`src/rtl/ripple_c_nbit_pkg.sv`:
```
// ----------------------------------------------------------------------------
// ripple_c_nbit_pkg
// Shared datapath constants for the ripple-carry adder slice.
//   ADDER_W : default operand/sum width of ripple_c_nbit
// ----------------------------------------------------------------------------
package ripple_c_nbit_pkg;

   localparam int unsigned ADDER_W = 16;

endpackage : ripple_c_nbit_pkg

```
`src/rtl/ripple_c_nbit_full_adder.sv`:
```
// ----------------------------------------------------------------------------
// full_adder
// One-bit combinational full-adder cell, the building block of the ripple chain.
//   a, b : operand bits
//   cin  : carry in
//   s    : sum bit
//   cout : carry out (majority of a, b, cin)
// ----------------------------------------------------------------------------
module full_adder (
   input  logic a,
   input  logic b,
   input  logic cin,
   output logic s,
   output logic cout
);

   assign s    = a ^ b ^ cin;
   assign cout = (a & b) | (a & cin) | (b & cin);

endmodule : full_adder

```
`src/rtl/ripple_c_nbit.sv`:
```
// ----------------------------------------------------------------------------
// ripple_c_nbit
// N-bit ripple-carry adder (chain of full_adder cells) with a registered
// output stage; one cycle latency, one result per cycle.
//   clk       : system clock, rising edge
//   rst       : synchronous active-high reset
//   A, B      : unsigned operands [N-1:0]
//   Cin       : carry into bit 0
//   in_valid  : capture A/B/Cin on this edge
//   Sum       : registered sum [N-1:0]
//   Cout      : registered carry out of bit N-1
//   out_valid : Sum/Cout were updated by the previous edge
// ----------------------------------------------------------------------------
module ripple_c_nbit
   import ripple_c_nbit_pkg::*;
#(
   parameter int unsigned N = ADDER_W
) (
   input  logic         clk,
   input  logic         rst,
   input  logic [N-1:0] A,
   input  logic [N-1:0] B,
   input  logic         Cin,
   input  logic         in_valid,
   output logic [N-1:0] Sum,
   output logic         Cout,
   output logic         out_valid
);

   logic [N-1:0] s;
   logic         carry_out;

   // Ripple chain. Each cell owns its carry-out net and the next cell reads
   // it from the neighbouring generate block, so the carry moves strictly
   // cell to cell without a self-referencing carry vector.
   for (genvar i = 0; i < int'(N); i++) begin : g_bit
      logic cin;
      logic cout;

      if (i == 0) begin : g_first
         assign cin = Cin;
      end else begin : g_next
         assign cin = g_bit[i-1].cout;
      end

      full_adder u_fa (
         .a    (A[i]),
         .b    (B[i]),
         .cin  (cin),
         .s    (s[i]),
         .cout (cout)
      );
   end

   assign carry_out = g_bit[N-1].cout;

   // Output register: reset wins, results hold while in_valid is low.
   always_ff @(posedge clk) begin
      if (rst) begin
         Sum       <= '0;
         Cout      <= 1'b0;
         out_valid <= 1'b0;
      end else begin
         out_valid <= in_valid;
         if (in_valid) begin
            Sum  <= s;
            Cout <= carry_out;
         end
      end
   end

endmodule : ripple_c_nbit

```
`config.mk`:
```
export PLATFORM = asap7
export DESIGN_NAME = ripple_c_nbit
export DESIGN_NICKNAME = d
export VERILOG_FILES = /design/src/rtl/ripple_c_nbit_pkg.sv /design/src/rtl/ripple_c_nbit_full_adder.sv /design/src/rtl/ripple_c_nbit.sv
export SDC_FILE = /design/constraint.sdc
export NUM_CORES = 1
export LEC_CHECK = 0
export BUFFER_PORTS_ARGS = -buffer_cell BUFx2_ASAP7_75t_R
export CORE_ASPECT_RATIO = 0.75
export CORE_UTILIZATION = 45
export CORNER = TC
export DETAILED_ROUTE_END_ITERATION = 16
export PLACE_DENSITY = 0.78
export RECOVER_POWER = 25
export SLEW_MARGIN = 15
export SYNTH_ARGS = -nofsm -noshare
export SYNTH_HDL_FRONTEND = slang
export SYNTH_HIERARCHICAL = 1
export SYNTH_MINIMUM_KEEP_SIZE = 0
export SYNTH_SLANG_ARGS = --single-unit
```
`constraint.sdc`:
```
# times in ps, capacitances in fF
create_clock -name clk -period 910 [get_ports clk]
set_input_delay 182 -clock clk [delete_from_list [all_inputs] [get_ports clk]]
set_output_delay 182 -clock clk [all_outputs]
set_load 1 [all_outputs]
```
==> flow_summary_export.csv, run 1 <==
group,metric,value,unit
finish,final-instance-count-excl-fill,233,
finish,layout_commonest_cell,"BUFx2",
floorplan,die_w,9.15,um
finish,final_cell_mix,"BUFx2, INVx3, DFFHQNx1, INVx1, AND2x2",
critical_path,cpPeakStageDelay,61,ps
power_and_ir_drop,power_density,3070,nW/um^2
sta,grt_setup_unrepaired,"yes",
detailed_routing,first_iter_violations,17,
clock_tree,clock_sinks,18,
sta,worst_slew_pin_slew,137,ps
detailed_routing,routedWlPerCell,1.14,um
detailed_routing,dr_wl_m3,137,um
yosys,synth.area.top_cells,"DFFHQNx1, FAx1, INVx3",
floorplan,core_area,36.3,um^2
finish,syn_to_final_growth,28.5,%
clock_tree,cts-htree-levels,1,
critical_path,crit_fanout,1,
detailed_routing,wl_m2,74,um
placed_design,place_congestion,0.479,
yosys,syn_area,17.3,um^2
yosys,synth.avg_cell_area,0.122,um^2
yosys,synth_nets,194,
yosys,ys_types,11,
hold_path,hp-class,"reg -> reg",
global_routing,grtUsageTotal,0.0557,
placed_design,io_buffer_count,53,
detailed_routing,dr_wl_m4,19,um
clock_tree,hold_buffers,0,
sta,fin_worst_skew,0,ps
critical_path,critical-path-slowest-cell,"FAx1",
critical_path,cp-start-kind,"input port",
yosys,synth_top_cell_by_area,"DFFHQNx1",
detailed_routing,drc,0,
critical_path,cp.required,943,ps
finish,postLayoutCellArea,22.2,um^2
placed_design,place_area,21.5,um^2
clock_tree,cts_tree,"done",
placed_design,dp_hpwl,247,um
sta,hold_violations,0,
global_routing,grt_pass1_vias,1291,
sta,timing.final.ws_setup,-8.17,ps
sta,setup_violations,1,
global_routing,gr-total-overflow,0,
clock_tree,cts_resized,9,
yosys,ys_ff_latch,18,
finish,antennaDiodeCount,0,
run_status,status,"complete, but fails checks",
detailed_routing,dr.pass1.iters,2,
power_and_ir_drop,p_leak,0.0180,uW
detailed_routing,vias_per_cell,4.66,
floorplan,pin_count,54,
sta,slew_violations,0,
clock_tree,path_clk_slew,31,ps
sta,fmax,1090,MHz
clock_tree,cts.path.max_buffers,2,
global_routing,grt_pass1_wl,475,um
floorplan,die_h,7.36,um
sta,finalCritPeriodShare,1.01,
detailed_routing,ant_nets,0,
floorplan,rows,19,
clock_tree,post-cts-setup-buffer-count,0,
sta,min_period,918,ps
critical_path,worstSetupEndpointType,"flop",
power_and_ir_drop,peakVddDrop,0.825,mV
floorplan,initial_core_util,0.476,
yosys,ys_warn_count,48,
critical_path,crit_type,"in -> reg",
critical_path,arrival,951,ps
finish,layout-drive-gt1-share,0.646,
yosys,synth_top_area_share,0.304,
run,drv_cap,0,
clock_tree,root_buffer,"BUFx2",
hold_path,min_path_cells,2,
finish,fin_nets,248,
global_routing,grt_max_degree,36,
sta,max-slew-margin-rel,0.571,
detailed_routing,wl,266,um
yosys,synth_cells,142,
critical_path,r2r_cells,2,
clock_tree,clkLatencyLatePin,44,ps
placed_design,place_inst,229,
clock_tree,cts_buffers,3,
detailed_routing,vias,1086,
yosys,ys_seq_area_frac,0.304,
floorplan,dieArea,67.4,um^2
run_status,violations,"negative setup slack",
## sequential cells by signal (all words and copies together) (netlist names)
signal and cells:
Cout 1, Sum 16, out_valid 1
## metal layers
layer / global-route usage / share of wire / up-vias
M1: - / - / 460
M2: 0.0879 / 0.28 / 528
M3: 0.124 / 0.52 / 60
M4: 0.0191 / 0.071 / 38
M5: 0.0450 / 0.13 / 0
M6: 0 / 0 / 0
M7: 0 / 0 / -
## cells by family (layout without fill, tap and decap cells)
kind of cell | Yosys count | in the layout | share of synthesized area
buffers and inverters | 56 | 109 | 0.229
AND/OR/NAND/NOR | 35 | 35 | 0.177
flip-flops | 18 | 18 | 0.304
AO/OA/AOI/OAI | 17 | 17 | 0.101
adder cells (fa/ha/maj) | 16 | 16 | 0.189
## final cells by class
type,instances,area (um^2)
Fill cell,218,14.1
Multi-Input combinational cell,68,8.06
Sequential cell,18,5.25
Timing Repair Buffer,54,4.26
Inverter,51,3.18
Tap cell,38,1.11
Clock buffer,4,0.335
## synth_stat cells
library cell / n
FAx1: 16
BUFx2: 1
BUFx6f: 3
INVx1: 18
AND2x2: 18
NOR2x1: 17
OA21x2: 17
DFFHQNx1: 18
INVx2: 1
BUFx12f: 1
INVx3: 32
## where the power goes
group | total [uW] | internal (uW) | switching, uW
Combinational | 27.5 | 14.5 | 13.0
Sequential | 27.9 | 26.4 | 1.52
Clock | 12.6 | 5.41 | 7.20
## through the flow
stage	utilization	hold slack [ps]	power, uW	TNS (ps)	setup slack, ps
6_report	0.611	71.1	68.0	-8.17	-8.17
2_1_floorplan	-	70.3	49.4	-18.1	-18.1
5_1_grt	0.611	72.8	70.8	-42.7	-40.2
4_1_cts	0.611	71.4	68.7	-14.4	-14.4
3_5_place_dp	0.594	72.3	56.4	-136	-73.3
3_3_place_gp	0.594	72.1	55.8	-93.3	-57.8
## worst paths after layout
path                                            from                    to  slack (ps)
worst min register to register  Sum[12]$_SDFFE_PP0P_  Sum[12]$_SDFFE_PP0P_          71
worst min-delay path            Sum[12]$_SDFFE_PP0P_  Sum[12]$_SDFFE_PP0P_          71
worst max-delay path                            B[0]  Sum[15]$_SDFFE_PP0P_          -8
worst max register to register  Sum[14]$_SDFFE_PP0P_  Sum[14]$_SDFFE_PP0P_         802
## critical path: cells and delay by family
kind,cells,cell delay (ps)
adder cells (fa/ha/maj),16,515
buffers and inverters,17,209
AO/OA/AOI/OAI,1,21
AND/OR/NAND/NOR,1,20
No activity file was read; power rests on OpenSTA's default activity.
==> run 2: changes to the inputs <==
--- a/config.mk
+++ b/config.mk
@@ -5,12 +5,13 @@
 export SDC_FILE = /design/constraint.sdc
 export NUM_CORES = 1
 export LEC_CHECK = 0
+export ABC_AREA = 1
 export BUFFER_PORTS_ARGS = -buffer_cell BUFx2_ASAP7_75t_R
 export CORE_ASPECT_RATIO = 0.75
 export CORE_UTILIZATION = 45
 export CORNER = TC
 export DETAILED_ROUTE_END_ITERATION = 16
-export PLACE_DENSITY = 0.78
+export PLACE_DENSITY = 0.77
 export RECOVER_POWER = 25
 export SLEW_MARGIN = 15
 export SYNTH_ARGS = -nofsm -noshare
==> run 2 against run 1 <==
The run now ends clean. Combinational power rose by 16%. First-iteration DRC count rose by 59%. Clock power fell by 18%. Sequential power fell by 5%. Critical path depth rose by 1. Area after synthesis rose by 10%. Cell count rose by 0.86%. Die area rose by 7.8%. Critical endpoint unchanged. Largest power group is now combinational cells. Highest routed layer unchanged.
==> flow_summary_export.csv, run 2 <==
group,metric,value,unit
detailed_routing,first_iter_violations,27,
sta,timing.final.ws_setup,6.03,ps
critical_path,cp-start-kind,"input port",
power_and_ir_drop,p_total,68.9,uW
yosys,ys_warn_count,48,
detailed_routing,dr_wl_m4,24,um
critical_path,r2r_slack,802,ps
yosys,ys_ff_latch,18,
placed_design,dp_hpwl,236,um
floorplan,pin_count,54,
detailed_routing,vias,1112,
run_status,status,"finished clean",
hold_path,hp-class,"reg -> reg",
power_and_ir_drop,peakVddDrop,0.914,mV
detailed_routing,ant_nets,0,
critical_path,cpPeakStageDelay,49,ps
detailed_routing,wl,271,um
floorplan,rows,20,
sta,fin_worst_skew,0,ps
finish,layout-drive-gt1-share,0.559,
global_routing,grtUsageTotal,0.0535,
clock_tree,root_buffer,"BUFx2",
clock_tree,cts_tree,"done",
global_routing,grt_pass1_vias,1266,
finish,layout_commonest_cell,"BUFx2",
finish,fillers,255,
sta,slew_violations,0,
clock_tree,cts.path.max_buffers,2,
sta,tns,0,ps
yosys,syn_area,19.1,um^2
power_and_ir_drop,power_density,2910,nW/um^2
yosys,yosysMostFrequentCell,"INVx3",
sta,hold_violations,0,
detailed_routing,drc,0,
clock_tree,clock_sinks,18,
floorplan,initial_core_util,0.474,
sta,hold_ws,66.2,ps
clock_tree,cts_buffers,3,
finish,syn_to_final_growth,24.1,%
run,drv_cap,0,
clock_tree,cts-htree-levels,1,
critical_path,critical-path-slowest-cell,"FAx1",
critical_path,arrival,935,ps
critical_path,cp.required,941,ps
clock_tree,path_clk_slew,30,ps
finish,largest_register_ffs,16,
clock_tree,clkLatencyLatePin,44,ps
yosys,synth_top_area_share,0.275,
yosys,synth_top_cell_by_area,"DFFHQNx1",
finish,antennaDiodeCount,0,
yosys,synth_cells,142,
sta,max-slew-margin-rel,0.581,
finish,final-instance-count-excl-fill,235,
sta,min_period,904,ps
finish,top_register,"Sum",
yosys,ys_types,10,
placed_design,post-place-ws,-57.9,ps
detailed_routing,dr.max_layer_used,"M5",
sta,grt_setup_unrepaired,"yes",
yosys,ys.flop_type,"DFFHQNx1",
floorplan,die_w,9.51,um
power_and_ir_drop,p_leak,0.0172,uW
floorplan,dieArea,72.6,um^2
sta,setup_violations,0,
critical_path,r2r_cells,3,
yosys,synth.avg_cell_area,0.134,um^2
sta,fmax,1110,MHz
placed_design,place_inst,232,
global_routing,grt_pass1_wl,492,um
yosys,synth_common_cells,"INVx3, DFFHQNx1, INVx1, NOR2x2",
placed_design,place_congestion,0.485,
global_routing,grt_max_degree,19,
finish,final_cell_mix,"BUFx2, INVx3, DFFHQNx1, INVx1, NOR2x2",
yosys,ys_seq_area_frac,0.275,
detailed_routing,wl_m2,80,um
critical_path,crit_type,"in -> reg",
detailed_routing,routedWlPerCell,1.15,um
floorplan,core_area,40.2,um^2
critical_path,worstSetupEndpointType,"flop",
detailed_routing,dr.pass1.iters,2,
detailed_routing,vias_per_cell,4.73,
yosys,async_flop_share,0,
global_routing,gr-total-overflow,0,
yosys,synth_nets,194,
floorplan,die_h,7.64,um
clock_tree,hold_buffers,0,
critical_path,crit_fanout,1,
finish,fin_nets,249,
hold_path,min_path_cells,3,
sta,worst_slew_pin_slew,134,ps
yosys,synth.area.top_cells,"DFFHQNx1, FAx1, NOR2x2",
placed_design,io_buffer_count,53,
detailed_routing,dr_wl_m3,135,um
finish,reg_top3,"Sum x16, Cout x1, out_valid x1",
sta,finalCritPeriodShare,0.993,
[run 2: cell types whose count changed after synthesis]
cell / change
INVx2: -1
OAI21x1: +17
BUFx6f: -3
INVx11: +1
BUFx12f: +3
OA21x2: -17
AND2x2: -18
BUFx2: -1
NOR2x2: +18
INVx4: +1
[run 2: area by class of cell]
class                      count  area, um^2  share of cell area
multi-input combinational     68        9.36               0.396
timing repair buffer          54        4.26               0.180
inverter                      52        3.40               0.144
sequential                    18        5.25               0.222
tap                           40        1.17              0.0493
clock buffer                   3       0.219             0.00925
[run 2: final timing paths]
check | from | to
worst max-delay path | B[0] | Sum[15]$_SDFFE_PP0P_
worst max register to register | Sum[7]$_SDFFE_PP0P_ | Sum[7]$_SDFFE_PP0P_
worst min-delay path | Sum[2]$_SDFFE_PP0P_ | Sum[2]$_SDFFE_PP0P_
worst min register to register | Sum[2]$_SDFFE_PP0P_ | Sum[2]$_SDFFE_PP0P_
[run 2: what timing repair did]
item | in CTS | in global routing
resized for setup | 9 | 0
setup buffers | 0 | 0
endpoints found under the setup margin | 1 | 1
[run 2: metal layers]
layer / global-route usage / up-vias
M1: - / 461
M2: 0.0865 / 551
M3: 0.118 / 61
M4: 0.0245 / 39
M5: 0.0335 / 0
M6: 0 / 0
M7: 0 / -
[run 2: report_power, final]
| group | leakage (uW) | switching (uW) | internal [uW] |
|---|---|---|---|
| clock network | 0.000205 | 6.82 | 3.45 |
| registers | 0.00409 | 0.578 | 26.0 |
| logic | 0.0129 | 18.5 | 13.5 |
| total | 0.0172 | 25.9 | 43.0 |
[run 2: logic make-up after synthesis]
family,count (synthesis),synth area share
adders and majority gates,16,0.171
and+or+nand+nor,35,0.216
buffers and inverters,56,0.233
AOI/OAI and AO/OA,17,0.104
DFF,18,0.275
[run 2: worst max-delay path: cells and delay by family]
kind	cells	cell delay (ps)
fa+ha+maj	16	500
buf+inv	18	226
simple gates	2	23
[run 2: metrics by stage]
| step | area, um^2 | util |
|---|---|---|
| after floorplan | 19.1 | - |
| after global placement | 23.1 | 0.575 |
| after detailed placement | 23.1 | 0.575 |
| after CTS | 23.6 | 0.588 |
| after global routing | 23.6 | 0.588 |
| final | 23.6 | 0.588 |
==> run 3: changes to the inputs <==
--- a/config.mk
+++ b/config.mk
@@ -8,10 +8,11 @@
 export ABC_AREA = 1
 export BUFFER_PORTS_ARGS = -buffer_cell BUFx2_ASAP7_75t_R
 export CORE_ASPECT_RATIO = 0.75
+export CORE_MARGIN = 1.5
 export CORE_UTILIZATION = 45
 export CORNER = TC
 export DETAILED_ROUTE_END_ITERATION = 16
-export PLACE_DENSITY = 0.77
+export PLACE_DENSITY = 0.74
 export RECOVER_POWER = 25
 export SLEW_MARGIN = 15
 export SYNTH_ARGS = -nofsm -noshare
==> constraint.sdc (replaced) <==
# times in ps, capacitances in fF
create_clock -name clk -period 1050 [get_ports clk]
set_input_delay 210 -clock clk [delete_from_list [all_inputs] [get_ports clk]]
set_output_delay 210 -clock clk [all_outputs]
set_load 1 [all_outputs]
==> run 3 against run 2 <==
Via count increased by 0.36%. Critical path depth decreased by 1. Wire length increased by 15%. Cell count unchanged. Sequential share of layout area increased by 0.40 points. Combinational power decreased by 15%. Critical endpoint unchanged.
==> flow_summary_export.csv, run 3 (synthesized netlist as in run 2, its figures left out) <==
group,metric,value,unit
detailed_routing,wl,313,um
placed_design,place_area,23.0,um^2
finish,fillers,251,
hold_path,hp-class,"reg -> reg",
critical_path,cp_top_family,"adder cells",
critical_path,cpPeakStageDelay,64,ps
finish,final-instance-count-excl-fill,235,
detailed_routing,routedWlPerCell,1.33,um
detailed_routing,ant_nets,0,
clock_tree,clkLatencyLatePin,45,ps
placed_design,io_buffer_count,53,
critical_path,crit_type,"in -> reg",
finish,antennaDiodeCount,0,
critical_path,critical-path-slowest-cell,"FAx1",
finish,layout_commonest_cell,"BUFx2",
sta,worst_slew_pin_slew,283,ps
power_and_ir_drop,seqPwrFrac,0.376,
power_and_ir_drop,p_switching,22.9,uW
sta,fmax,1050,MHz
sta,slew_violations,0,
clock_tree,clock_sinks,18,
critical_path,arrival,981,ps
clock_tree,hold_buffers,0,
placed_design,place_congestion,0.493,
power_and_ir_drop,switching_share,0.373,
clock_tree,cts_buffers,3,
finish,layout-drive-gt1-share,0.554,
floorplan,initial_core_util,0.474,
global_routing,grt_max_degree,19,
sta,grt_setup_unrepaired,"no",
finish,reg_top3,"Sum x16, Cout x1, out_valid x1",
critical_path,crit_fanout,1,
sta,hold_ws,66.4,ps
global_routing,gr-total-overflow,0,
detailed_routing,dr.pass1.iters,2,
finish,fin_nets,248,
power_and_ir_drop,p_leak,0.0164,uW
global_routing,grt_pass1_wl,534,um
detailed_routing,vias,1116,
clock_tree,cts-htree-levels,1,
clock_tree,path_clk_slew,32,ps
detailed_routing,vias_per_cell,4.75,
global_routing,grtUsageTotal,0.0457,
run_status,status,"finished clean",
floorplan,pin_count,54,
power_and_ir_drop,peakVddDrop,0.708,mV
finish,syn_to_final_growth,21.9,%
sta,fin_worst_skew,0,ps
clock_tree,cts_resized,0,
finish,top_register,"Sum",
critical_path,critPathBufInv,17,
sta,setup_violations,0,
power_and_ir_drop,power_density,2640,nW/um^2
sta,min_period,948,ps
power_and_ir_drop,clkPwrFrac,0.180,
sta,finalCritPeriodShare,0.903,
run,drv_cap,0,
floorplan,die_h,8.64,um
power_and_ir_drop,p_total,61.3,uW
critical_path,worstSetupEndpointType,"flop",
clock_tree,root_buffer,"BUFx2",
global_routing,grt_pass1_vias,1184,
sta,hold_violations,0,
finish,final_cell_mix,"BUFx2, INVx3, INVx1, DFFHQNx1, NOR2x2",
floorplan,core_area,40.2,um^2
critical_path,r2r_slack,944,ps
clock_tree,post-cts-setup-buffer-count,0,
floorplan,die_w,10.5,um
floorplan,dieArea,90.8,um^2
detailed_routing,first_iter_violations,29,
finish,largest_register_ffs,16,
floorplan,rows,20,
sta,max-slew-margin-rel,0.115,
power_and_ir_drop,p_int,38.4,uW
critical_path,cp.required,1082,ps
placed_design,place_inst,231,
clock_tree,cts.path.max_buffers,2,
critical_path,cp-start-kind,"input port",
detailed_routing,drc,0,
placed_design,dp_hpwl,282,um
clock_tree,cts_tree,"done",
finish,postLayoutCellArea,23.2,um^2
sta,tns,0,ps
power_and_ir_drop,pwr-share-comb,0.444,
run 3: cell count changes in the layout (fill, tap and decap cells not counted):
cell     delta
INVx1       +1
BUFx3       -1
BUFx12f     -1
INVx11      -1
BUFx2       +3
BUFx6f      -1
run 3: through the flow:
stage / setup slack, ps / utilization
floorplan: 105 / -
detailed placement: 55.2 / 0.572
finish: 102 / 0.577
CTS: 101 / 0.581
global route: 64.1 / 0.577
global placement: 57.6 / 0.572
run 3: power by group through the flow:
| stage | combinational, uW | clock, uW | sequential [uW] |
|---|---|---|---|
| 3_5_place_dp | 27.6 | 0 | 23.9 |
| 6_report | 27.2 | 11.0 | 23.1 |
| 3_3_place_gp | 27.2 | 0 | 23.9 |
| 5_1_grt | 28.7 | 11.8 | 23.1 |
| 2_1_floorplan | 22.1 | 0 | 23.9 |
| 4_1_cts | 27.7 | 11.3 | 23.1 |
run 3: per-layer routing:
layer	vias to the layer above	track usage	wire length, um
M1	461	-	-
M2	554	0.0843	102
M3	60	0.0899	148
M4	39	0.0164	25
M5	2	0.0347	37
M6	0	0	0
M7	-	0	0
run 3: cell type report:
cell class | count | area, um^2 | area share
timing repair buffer | 53 | 3.86 | 0.166
tap | 40 | 1.17 | 0.0502
clock buffer | 4 | 0.335 | 0.0144
sequential | 18 | 5.25 | 0.226
multi-input combinational | 68 | 9.36 | 0.403
inverter | 52 | 3.25 | 0.140
run 3: tightest hold or removal path: cells and delay by family (launching register included):
| kind | cells | cell delay [ps] |
|---|---|---|
| and+or+nand+nor | 1 | 9 |
| buffers and inverters | 1 | 11 |
| DFF | 1 | 52 |
| AOI/OAI and AO/OA | 1 | 12 |
run 3: worst paths after layout:
check,startpoint,end,depth (start not counted)
setup / recovery,B[0],Sum[15]$_SDFFE_PP0P_,35
hold / removal,Sum[4]$_SDFFE_PP0P_,Sum[4]$_SDFFE_PP0P_,3
setup reg to reg,Sum[9]$_SDFFE_PP0P_,Sum[9]$_SDFFE_PP0P_,3
hold reg to reg,Sum[4]$_SDFFE_PP0P_,Sum[4]$_SDFFE_PP0P_,3
